==> src/rtl/alu_arbiter.sv <==
// alu_arbiter: two-way round-robin arbiter and sequencer that shares one
// 16-bit ALU between the execute stage (requester 0) and the auxiliary /
// microcode engine (requester 1). A granted request has its operands
// latched, gets one execute strobe, waits ALU_LATENCY cycles, has its
// result and flags captured, and receives a one-cycle ack.
//
// Optional feature macro: ALU_ARB_FLAG_SHADOW_EN
//   defined     -> one {C,Z,S,V} flag register per requester; a capture only
//                  updates the register of the granted requester.
//   not defined -> one shared flag register driven onto flags0 and flags1.
module alu_arbiter #(
  parameter int ALU_LATENCY = 1
) (
  input  logic        CLK,
  input  logic        RST,
  input  logic        req0,
  input  logic        req1,
  input  logic [15:0] a0,
  input  logic [15:0] b0,
  input  logic [15:0] a1,
  input  logic [15:0] b1,
  input  logic [4:0]  op0,
  input  logic [4:0]  op1,
  output logic        ack0,
  output logic        ack1,
  output logic [15:0] result,
  output logic [3:0]  flags0,
  output logic [3:0]  flags1,
  output logic        busy,
  output logic        gnt_id,
  output logic [15:0] alu_a,
  output logic [15:0] alu_b,
  output logic [4:0]  alu_op,
  output logic        alu_execute,
  input  logic [15:0] alu_out,
  input  logic        alu_c,
  input  logic        alu_z,
  input  logic        alu_s,
  input  logic        alu_v
);

  // Latency is kept inside the 3-bit wait counter's useful range 1..7.
  localparam int LAT_CLAMP = (ALU_LATENCY < 1) ? 1 :
                             ((ALU_LATENCY > 7) ? 7 : ALU_LATENCY);
  localparam logic [2:0] LAT = 3'(LAT_CLAMP);

  typedef enum logic [1:0] {
    IDLE  = 2'd0,
    ISSUE = 2'd1,
    WAIT  = 2'd2,
    DONE  = 2'd3
  } state_t;

  state_t      state_reg;
  logic [2:0]  cnt_reg;
  logic [15:0] a_reg;
  logic [15:0] b_reg;
  logic [4:0]  op_reg;
  logic        gnt_reg;
  logic        last_reg;
  logic [1:0]  ack_reg;
  logic        busy_reg;
  logic        exec_reg;
  logic [15:0] result_reg;

  // Per-requester views of the request ports, indexable by requester id.
  logic [1:0]  req_vec;
  logic [15:0] a_vec  [2];
  logic [15:0] b_vec  [2];
  logic [4:0]  op_vec [2];

  logic [1:0]  elig_next;
  logic        grant_next;
  logic        win_next;
  logic        capture_next;
  logic [3:0]  alu_flags;

  assign req_vec   = {req1, req0};
  assign a_vec[0]  = a0;
  assign a_vec[1]  = a1;
  assign b_vec[0]  = b0;
  assign b_vec[1]  = b1;
  assign op_vec[0] = op0;
  assign op_vec[1] = op1;
  assign alu_flags = {alu_c, alu_z, alu_s, alu_v};

  // A requester just acked in DONE still holds req high for that cycle, so
  // it must not be seen as a new request until the following cycle.
  for (genvar gi = 0; gi < 2; gi++) begin : g_elig
    assign elig_next[gi] = req_vec[gi] &&
                           !((state_reg == DONE) && (gnt_reg == 1'(gi)));
  end

  // Round-robin choice: a lone eligible requester wins, a tie goes to the
  // requester that was not served last.
  always_comb begin
    grant_next = |elig_next;
    if (&elig_next) begin
      win_next = ~last_reg;
    end else begin
      win_next = elig_next[1];
    end
  end

  // Result and flags are sampled on the edge that ends the last wait cycle.
  assign capture_next = (state_reg == WAIT) && (cnt_reg == 3'd1);

  // Sequencer: grant, issue, wait out the ALU latency, capture, ack.
  always_ff @(posedge CLK or posedge RST) begin
    if (RST) begin
      state_reg  <= IDLE;
      cnt_reg    <= 3'd0;
      a_reg      <= 16'h0000;
      b_reg      <= 16'h0000;
      op_reg     <= 5'd0;
      gnt_reg    <= 1'b0;
      last_reg   <= 1'b1;
      ack_reg    <= 2'b00;
      busy_reg   <= 1'b0;
      exec_reg   <= 1'b0;
      result_reg <= 16'h0000;
    end else begin
      ack_reg  <= 2'b00;
      exec_reg <= 1'b0;
      case (state_reg)
        IDLE, DONE: begin
          if (grant_next) begin
            a_reg     <= a_vec[win_next];
            b_reg     <= b_vec[win_next];
            op_reg    <= op_vec[win_next];
            gnt_reg   <= win_next;
            last_reg  <= win_next;
            exec_reg  <= 1'b1;
            busy_reg  <= 1'b1;
            state_reg <= ISSUE;
          end else begin
            busy_reg  <= 1'b0;
            state_reg <= IDLE;
          end
        end
        ISSUE: begin
          cnt_reg   <= LAT;
          busy_reg  <= 1'b1;
          state_reg <= WAIT;
        end
        WAIT: begin
          if (capture_next) begin
            result_reg       <= alu_out;
            ack_reg[gnt_reg] <= 1'b1;
            busy_reg         <= 1'b0;
            state_reg        <= DONE;
          end else begin
            cnt_reg <= cnt_reg - 3'd1;
          end
        end
        default: begin
          busy_reg  <= 1'b0;
          state_reg <= IDLE;
        end
      endcase
    end
  end

`ifdef ALU_ARB_FLAG_SHADOW_EN
  for (genvar gi = 0; gi < 2; gi++) begin : g_flags
    logic [3:0] flags_reg;
    // Each requester keeps its own flags; only the owner of the op updates.
    always_ff @(posedge CLK or posedge RST) begin
      if (RST) begin
        flags_reg <= 4'h0;
      end else if (capture_next && (gnt_reg == 1'(gi))) begin
        flags_reg <= alu_flags;
      end
    end
  end
  assign flags0 = g_flags[0].flags_reg;
  assign flags1 = g_flags[1].flags_reg;
`else
  logic [3:0] flags_reg;
  // One shared flag register, refreshed by every capture.
  always_ff @(posedge CLK or posedge RST) begin
    if (RST) begin
      flags_reg <= 4'h0;
    end else if (capture_next) begin
      flags_reg <= alu_flags;
    end
  end
  assign flags0 = flags_reg;
  assign flags1 = flags_reg;
`endif

  assign ack0        = ack_reg[0];
  assign ack1        = ack_reg[1];
  assign result      = result_reg;
  assign busy        = busy_reg;
  assign gnt_id      = gnt_reg;
  assign alu_a       = a_reg;
  assign alu_b       = b_reg;
  assign alu_op      = op_reg;
  assign alu_execute = exec_reg;

endmodule

==> config.mk <==
export PLATFORM = asap7
export DESIGN_NAME = alu_arbiter
export DESIGN_NICKNAME = d
export VERILOG_FILES = /design/src/rtl/alu_arbiter.sv
export SDC_FILE = /design/constraint.sdc
export NUM_CORES = 1
export LEC_CHECK = 0
export ABC_AREA = 0
export BUFFER_PORTS_ARGS = -buffer_cell BUFx2_ASAP7_75t_R
export CAP_MARGIN = 25
export CELL_PAD_IN_SITES_DETAIL_PLACEMENT = 0
export CELL_PAD_IN_SITES_GLOBAL_PLACEMENT = 1
export CORE_MARGIN = 1
export CORE_UTILIZATION = 38
export CORNER = TC
export DETAILED_ROUTE_END_ITERATION = 16
export GPL_TIMING_DRIVEN = 1
export PLACE_DENSITY = 0.8
export RECOVER_POWER = 25
export SYNTH_ARGS = -nofsm -noshare
export SYNTH_HDL_FRONTEND = slang
export SYNTH_SLANG_ARGS = --single-unit
==> constraint.sdc <==
# times in ps, capacitances in fF
create_clock -name CLK -period 275 [get_ports CLK]
set_input_delay 0 -clock CLK [delete_from_list [all_inputs] [get_ports CLK]]
set_output_delay 0 -clock CLK [all_outputs]
set_load 2 [all_outputs]
==> metrics, run 1 <==
status=completed; Post-Route WL=1.61 mm; vias after detailed routing=5505; antenna cell count=0; worst-skew pair later-pin latency=62 ps; fin crit share=98.0%; sequential share of the synthesized area=42.4%; Die W=14.7 um; Leakage=63.7 nW; reg2reg end=alu_op[0]; Sw Ratio=39.0%; startpoint types=flip-flop; post-DR vias/cell=6.12; crit path max fanout=37; Clk pwr share=9.4%; post-synth cell types=26; share of layout cells above drive strength 1=63.9%; CP Capture Type=flip-flop; pwr dens=22200 nW/um^2; max cap viols=0; worst-margin pin slew=135 ps; first-pass GRT wire length=2.46 mm; Yosys top cell area share=42.4%; CP max stage delay=74 ps; core box area=156 um^2; unrepaired setup endpoints after global routing=false; setup ws final=5.37 ps; setup TNS=0 ps; r2r setup slk=5 ps; CTS HTree Levels=3; Worst Skew=3.81 ps; Placer Congestion=0.549; hold path cells=4; final std cell area, no fill=91.2 um^2; Mean Syn Cell Area=0.149 um^2; Final Core Density=58.4%; sequential share of power=29.4%; Slew headroom=57.9%; buffer depth of the longest clock path=2; area of the mapped netlist=60.8 um^2; vias in the first global route=5430; ys async rst share=100%; global route total overflow=0; Setup CP Type=flip-flop to flip-flop; TritonCTS clock tree=built; Die ar.=215 um^2; worst path arrival time=317 ps; Hold Fails Final Rpt=0; WP buf/inv=3; delay-heaviest family, CP=compound AO/OA/AOI/OAI gates; most frequent cell after synthesis=INVx1; Logic pwr share=61.2%; Rows=46; Max Slew Vio Count=0; Hold Path Origin=req1; endpoints failing setup=0; DRC Markers=0; WHS Endpoint=busy; dominant cell type by area after synthesis=DFFASRHQNx1; Max Fclk=3.71 GHz; Pwr Total=2.03 mW; clk sink count=68; DP HPWL=1.06 mm; top post-synthesis cells by count=71 x INVx1, 68 x DFFASRHQNx1, 57 x OA21x2; nets=902; die height=14.7 um; Antenna Nets Post-Route=0; Period minus WS final=270 ps; Place WS=13.2 ps; Initial Util=38.9%; sw power=0.790 mW; CP Data Required Time=323 ps; Fill cells=777; origin of the critical flop-to-flop path=state_reg[0]; number of buffers created by CTS=9; Area Growth Syn to Fin=50.0%; clock root buffer master=BUFx4; R2R cell count=6; Yosys reg bits=68; initial drt markers=118; largest net degree at the start of global routing=46; synth top area cells=DFFASRHQNx1 42%, AO211x2 15%, OA21x2 9.6%; clock slew at reported path FFs=24 ps; post_cts resized=0; wire per inst=1.79 um; Placed Area=76.9 um^2; Initial DRT Pass Iterations=4; io pins=164; ys flop type=DFFASRHQNx1; IO buf count=163; Post-Synthesis Cells=409; total track usage=8.83%; slowest CP cell=DFFASRHQNx1; Hold Path Class=input pin to flip-flop; Peak VDD IR=4860 uV; CP Cell Sequence=INVx1 -> AO221x1 -> BUFx6f -> AO32x1 -> BUFx2 -> OA21x2; Power Internal=1.24 mW; Warnings, synthesis=1
logic make-up after synthesis:
| group | share of synthesized area, % |
|---|---|
| AOI/OAI and AO/OA | 34.9 |
| xor gates and xnor gates | 0.264 |
| buffers and inverters | 11.8 |
| DFF | 42.4 |
| other | 0.0719 |
| and+or+nand+nor | 10.6 |
metrics by stage:
| step | std cells | hold WS (ps) |
|---|---|---|
| global route | 900 | 2.51 |
| global placement | 708 | 25.6 |
| CTS | 868 | -7.12 |
| floorplan | 476 | 10.7 |
| detailed placement | 708 | 26.6 |
| finish | 900 | 6.65 |
cell usage in the layout, fill, tap and decap left out, types with 8 or more instances in the layout:
cell type,n
BUFx2,341
NAND2x1,23
AO32x1,39
BUFx6f,8
AO211x2,39
OA21x2,57
BUFx4,9
DFFASRHQNx1,68
BUFx3,11
INVx1,71
AND2x2,39
TIEHIx1,68
layout make-up:
cell class | count | area, um^2 | area share [%]
clock buffer | 10 | 1.12 | 1.23
clock inverter | 5 | 0.437 | 0.479
inverter | 72 | 3.19 | 3.50
multi-input combinational | 224 | 27.8 | 30.5
sequential | 68 | 25.8 | 28.3
tap | 92 | 2.68 | 2.94
tie | 68 | 2.97 | 3.26
timing repair buffer | 361 | 27.2 | 29.8
worst reg2reg max path: stages (launching register included):
cell         delay, ps
DFFASRHQNx1         74
INVx1               29
AO221x1             39
BUFx6f              26
AO32x1              50
BUFx2               18
OA21x2              19
power groups by stage:
stage | clock, mW | sequential, mW | combinational, mW
floorplan | 0 | 0.594 | 0.962
detailed placement | 0 | 0.606 | 1.19
global route | 0.204 | 0.603 | 1.30
CTS | 0.195 | 0.597 | 1.23
global placement | 0 | 0.603 | 1.18
finish | 0.191 | 0.595 | 1.24
metal layers:
| metal | share of wire, % | up-vias | wire (um) | GRT usage [%] |
|---|---|---|---|---|
| M6 | 0 | 0 | 0 | 0 |
| M4 | 9.5 | 106 | 153 | 2.92 |
| M5 | 6.1 | 0 | 98 | 3.74 |
| M2 | 35 | 2949 | 562 | 18.1 |
| M7 | 0 | - | 0 | 0 |
| M3 | 49 | 333 | 796 | 18.3 |
| M1 | - | 2117 | - | - |
how the worst max path moves through the flow:
| stage | slack (ps) | end | from | cells after the start |
|---|---|---|---|---|
| floorplan | 15 | last_reg | RST | 1 |
| global placement | 15 | cnt_reg[0] | state_reg[0] | 5 |
| detailed placement | 13 | cnt_reg[0] | state_reg[0] | 5 |
| CTS | 6 | alu_op[0] | state_reg[0] | 6 |
| global route | 1 | alu_a[15] | state_reg[1] | 5 |
| finish | 5 | alu_op[0] | state_reg[0] | 6 |
what timing repair did:
action	in CTS	in global routing
endpoints found under the setup margin	0	13
hold buffers	145	31
hold endpoints to repair	78	31
setup buffers	0	1
Power figures use the tool's default switching activity.
==> run 2: changes to the inputs <==
--- a/config.mk
+++ b/config.mk
@@ -14,4 +14,5 @@
 export CORE_UTILIZATION = 38
 export CORNER = TC
+export CTS_CLUSTER_DIAMETER = 10
 export DETAILED_ROUTE_END_ITERATION = 16
 export GPL_TIMING_DRIVEN = 1
==> constraint.sdc (replaced) <==
# times in ps, capacitances in fF
create_clock -name CLK -period 275 [get_ports CLK]
set_input_delay 27.5 -clock CLK [delete_from_list [all_inputs] [get_ports CLK]]
set_output_delay 27.5 -clock CLK [all_outputs]
set_load 2 [all_outputs]
==> run 2 against run 1 <==
Combinational power decreased by 4%; largest power group unchanged; critical endpoint is now alu_b[2]; wire length fell by 10%; hold slack worse by 3.3 ps; fmax grew 0.69%.
==> metrics, run 2 (synthesis gave the netlist of run 1 again) <==
status=completed; Place WS=9.01 ps (-4.23 ps); Setup CP Type=flip-flop to flip-flop; IO buf count=163 (unchanged); Post-CTS Setup Bufs=0 (unchanged); share of layout cells above drive strength 1=55.7% (-8.2 points); # hold bufs at CTS=21 (-86%); final std cell area, no fill=80.4 um^2 (-12%); Max Slew Vio Count=0 (unchanged); DRC Markers=0 (unchanged); Initial Util=38.9% (unchanged); most common library cell in the layout ignoring fill and taps=BUFx2; reg2reg end=alu_b[2]; Post-Route WL=1.44 mm (-10%); R2R cell count=5 (-1); Hold Path Origin=alu_out[9]; core box area=156 um^2 (unchanged); global route total overflow=0 (unchanged); r2r setup slk=7 ps (+2 ps); CTS HTree Levels=3 (unchanged); most frequent cells in the layout=189 x BUFx2, 71 x INVx1, 68 x DFFASRHQNx1, 68 x TIEHIx1, 57 x OA21x2; multi-input logic area=27.8 um^2 (unchanged); first-pass GRT wire length=2.25 mm (-8.4%); post_cts resized=0 (unchanged); max cap viols=0 (unchanged); worst path arrival time=312 ps (-5 ps); antenna cell count=0 (unchanged); CP Capture Type=flip-flop; Placed Area=76.9 um^2 (unchanged); fin cells=751 (-17%); Peak VDD IR=5250 uV (+7.9%); Die W=14.7 um (unchanged); fin crit share=97.4% (-0.67 points); buffer depth of the longest clock path=2 (unchanged); worst-skew pair later-pin latency=61 ps (about the same); clk sink count=68 (unchanged); die height=14.7 um (unchanged); Fill cells=870 (+12%); clock slew at reported path FFs=22 ps (-2 ps); setup ws final=7.21 ps (+1.84 ps); number of buffers created by CTS=9 (unchanged); largest net degree at the start of global routing=41 (-11%); vias in the first global route=4660 (-14%); CP Data Required Time=319 ps (-3 ps); Max Fclk=3.73 GHz (+0.69%); Pwr Total=2.01 mW (-0.86%); register area=25.8 um^2 (unchanged); clock root buffer master=BUFx4; DP Cell Count=712 (+0.56%); Worst Skew=3.37 ps (-0.435 ps); pwr dens=25000 nW/um^2 (+13%); unrepaired setup endpoints after global routing=false; worst-margin pin slew=255 ps (+120 ps); M2 wire length=540 um (-3.9%); Hold Fails Final Rpt=0 (unchanged); origin of the critical flop-to-flop path=state_reg[1]; Rows=46 (unchanged); Hold Path Class=input pin to flip-flop; nets=752 (-17%); Final Core Density=51.4% (-6.9 points); WHS Endpoint=result[9]; Leakage=53.4 nW (-16%); endpoints failing setup=0 (unchanged); io pins=164 (unchanged); DP HPWL=1.09 mm (+2.3%); startpoint types=flip-flop; crit path max fanout=25 (-32%); DR WL M3=656 um (-18%); Initial DRT Pass Iterations=4 (unchanged); hold path cells=3 (-1); setup TNS=0 ps (unchanged); Area Growth Syn to Fin=32.1%; Placer Congestion=0.549 (about the same); WL M4=153 um (unchanged); post-DR vias/cell=6.27 (+2.5%); Slew headroom=20.3% (-38 points); vias after detailed routing=4707 (-14%); initial drt markers=101 (-14%); TritonCTS clock tree=built; worst hold slack=3.33 ps (-3.32 ps); wire per inst=1.92 um (+7.4%); Period minus WS final=268 ps (-1.84 ps); total track usage=8.19% (-0.63 points); Antenna Nets Post-Route=0 (unchanged); Die ar.=215 um^2 (unchanged)
[run 2: changes by cell type in the layout (fill, tap and decap cells not counted), sizes merged]
| cell | previous run | this run |
|---|---|---|
| BUF | 371 | 227 |
| INV | 77 | 72 |
[run 2: how the worst max path moves through the flow]
stage                       from   endpoint  slack [ps]  depth (start not counted)
floorplan           state_reg[0]   last_reg          15                          7
global placement    state_reg[1]   alu_b[3]          14                          5
detailed placement  state_reg[1]   alu_b[0]           9                          5
CTS                 state_reg[1]  alu_op[0]           5                          5
global route        state_reg[1]  alu_op[0]         0.2                          5
finish              state_reg[1]   alu_b[2]           7                          5
[run 2: critical path, cell delays in order, from the launching register on]
cell	delay [ps]
DFFASRHQNx1	87
NOR2x1	34
BUFx6f	37
AOI21x1	23
BUFx3	36
OA21x2	30
[run 2: metal layers]
metal	up-vias	share of wire [%]	GRT usage, %
M1	1818	-	-
M2	2471	37	18.4
M3	320	45	15.5
M4	98	11	2.85
M5	0	6.5	3.55
M6	0	0	0
M7	-	0	0
[run 2: area by class of cell]
class	instances	area share, %
tap	92	3.34
multi-input combinational	224	34.6
tie	68	3.70
clock buffer	16	2.41
sequential	68	32.1
inverter	72	3.97
timing repair buffer	211	19.9
[run 2: where the power goes]
group / switching (mW) / internal, mW / total (mW)
Sequential: 0.0726 / 0.522 / 0.594
Clock: 0.0977 / 0.126 / 0.224
Combinational: 0.593 / 0.597 / 1.19
==> run 3: changes to the inputs <==
- CELL_PAD_IN_SITES_DETAIL_PLACEMENT: 0 -> 2
- CELL_PAD_IN_SITES_GLOBAL_PLACEMENT: 1 -> 2
- CORE_UTILIZATION: 38 -> 33
- PLACE_DENSITY: 0.8 -> 0.84
==> run 3 against run 2 <==
Design area grew 1.1%; highest routed layer unchanged; sequential share of layout area shrank 0.33 points; die area up 13%; critical endpoint is now alu_b[13]; register-to-register slack got worse by 3 ps; via count increased by 5.7%; power grew 0.71%.
==> metrics, run 3 (synthesis gave the netlist of run 1 again) <==
clock root buffer master=BUFx4; total track usage=8.45% (+0.26 points); io pins=164 (unchanged); largest net degree at the start of global routing=46 (+12%); Max Fclk=3.70 GHz (-0.95%); DRC Markers=0 (unchanged); hold path cells=3 (unchanged); WL M4=119 um (-22%); share of layout cells above drive strength 1=56.3% (+0.62 points); DR WL M3=906 um (+38%); Area Growth Syn to Fin=33.5%; status=completed; pwr dens=24900 nW/um^2 (-0.34%); worst-skew pair later-pin latency=61 ps (about the same); Initial Util=34.1% (-4.9 points); endpoints failing setup=0 (unchanged); Hold Fails Final Rpt=0 (unchanged); reg2reg end=alu_b[13]; Die ar.=243 um^2 (+13%); delay-heaviest family, CP=compound AO/OA/AOI/OAI gates; vias after detailed routing=4975 (+5.7%); Initial DRT Pass Iterations=3 (-1); sequential share of power=29.7% (about the same); Placed Area=76.9 um^2 (about the same); origin of the critical flop-to-flop path=state_reg[1]; Period minus WS final=270 ps (+2.57 ps); register area=25.8 um^2 (unchanged); Die W=15.6 um (+6.3%); most common library cell in the layout ignoring fill and taps=BUFx2; max cap viols=0 (unchanged); M2 wire length=591 um (+9.4%); DP HPWL=1.25 mm (+15%); Worst Skew=3.18 ps (-0.187 ps); core box area=179 um^2 (+14%); CTS HTree Levels=3 (unchanged); clock slew at reported path FFs=20 ps (-2 ps); Fill cells=1162 (+34%); Place WS=3.24 ps (-5.77 ps); final std cell area, no fill=81.2 um^2 (+1.1%); r2r setup slk=5 ps (-3 ps); Pwr Total=2.02 mW (+0.71%); sw power=0.789 mW (+3.4%); clk sink count=68 (unchanged); Rows=49 (+6.5%); Max Slew Vio Count=0 (unchanged); number of buffers created by CTS=9 (unchanged); CP Data Required Time=319 ps (about the same); WHS Endpoint=result[2]; WP buf/inv=3 (+1); Hold Path Class=input pin to flip-flop; Logic pwr share=59.8% (+0.5 points); IO buf count=163 (unchanged); wire per inst=2.29 um (+19%); Power Internal=1.23 mW (-0.93%); multi-input logic area=27.8 um^2 (unchanged); worst path arrival time=314 ps (+2 ps); Leakage=54.2 nW (+1.5%); buffer depth of the longest clock path=2 (unchanged); Hold Path Origin=alu_out[2]; crit path max fanout=37 (+48%); TritonCTS clock tree=built; R2R cell count=6 (+1); DR top layer=M5; CP Cell Sequence=BUFx3 -> INVx4 -> AO221x1 -> BUFx6f -> AO32x1 -> OA21x2; CP max stage delay=82 ps (-5 ps); Post-Route WL=1.75 mm (+21%); first-pass GRT wire length=2.62 mm (+16%); setup ws final=4.64 ps (-2.57 ps); Slew headroom=33.8% (+13 points); most frequent cells in the layout=202 x BUFx2, 70 x INVx1, 68 x DFFASRHQNx1, 68 x TIEHIx1, 57 x OA21x2; Setup CP Type=flip-flop to flip-flop; worst-margin pin slew=212 ps (-43.1 ps); nets=760 (+1.1%); fin crit share=98.3% (+0.94 points); Antenna Nets Post-Route=0 (unchanged); Placer Congestion=0.569 (+3.7%); initial drt markers=98 (-3.0%); CP Capture Type=flip-flop; slowest CP cell=DFFASRHQNx1; vias in the first global route=5189 (+11%); Clk pwr share=10.5% (-0.6 points); global route total overflow=0 (unchanged); antenna cell count=0 (unchanged); Sw Ratio=39.0% (+1.0 points); startpoint types=flip-flop; die height=15.6 um (+6.3%); Peak VDD IR=4910 uV (-6.5%); post-DR vias/cell=6.51 (+3.9%)
[run 3: changes by cell type in the layout (fill, tap and decap cells not counted), sizes merged]
cell / change
BUF: +7
[run 3: worst max path at each step]
stage / startpoint / to / cells after the start / slack [ps]
finish: state_reg[1] / alu_b[13] / 6 / 5
detailed placement: state_reg[0] / cnt_reg[0] / 5 / 3
CTS: state_reg[1] / alu_b[11] / 5 / 0.8
floorplan: state_reg[0] / last_reg / 7 / 15
global route: state_reg[0] / result[4] / 5 / -1
global placement: state_reg[0] / cnt_reg[0] / 5 / 9
[run 3: tightest hold or removal path: stages]
cell    delay [ps]
BUFx2           15
BUFx2           17
OA21x2          22
[run 3: cell type report]
class,instances,area share [%]
clock buffers,15,2.15
inverters,72,3.95
multi-input cells,224,34.3
flip-flops and latches,68,31.7
well taps,98,3.52
tie cells,68,3.66
repair buffers,219,20.7
[run 3: power by group through the flow]
stage                     sequential, mW  clock [mW]  combinational, mW
after floorplan                    0.593           0              0.962
after global placement             0.605           0               1.17
after detailed placement           0.609           0               1.20
after global routing               0.608       0.226               1.27
final                              0.600       0.213               1.21
after CTS                          0.601       0.215               1.21
[run 3: what timing repair did]
item,4_1_cts,5_1_grt
resized for setup,0,2
setup buffers,0,1
hold buffers,21,13
endpoints found under the hold margin,39,13
endpoints found under the setup margin,0,49
[run 3: through the flow]
stage	std cells	hold slack (ps)	utilization, %	setup TNS, ps
finish	764	4.84	45.5	0
CTS	750	0.861	44.9	0
floorplan	476	38.2	-	0
detailed placement	714	55.0	43.1	0
global placement	714	54.8	43.1	0
global route	764	0.485	45.5	-2.09
[run 3: layer usage]
metal | up-vias | track usage (%)
M7 | - | 0
M4 | 133 | 2.48
M3 | 282 | 18.1
M5 | 0 | 4.60
M2 | 2727 | 16.0
M6 | 0 | 0
M1 | 1833 | -
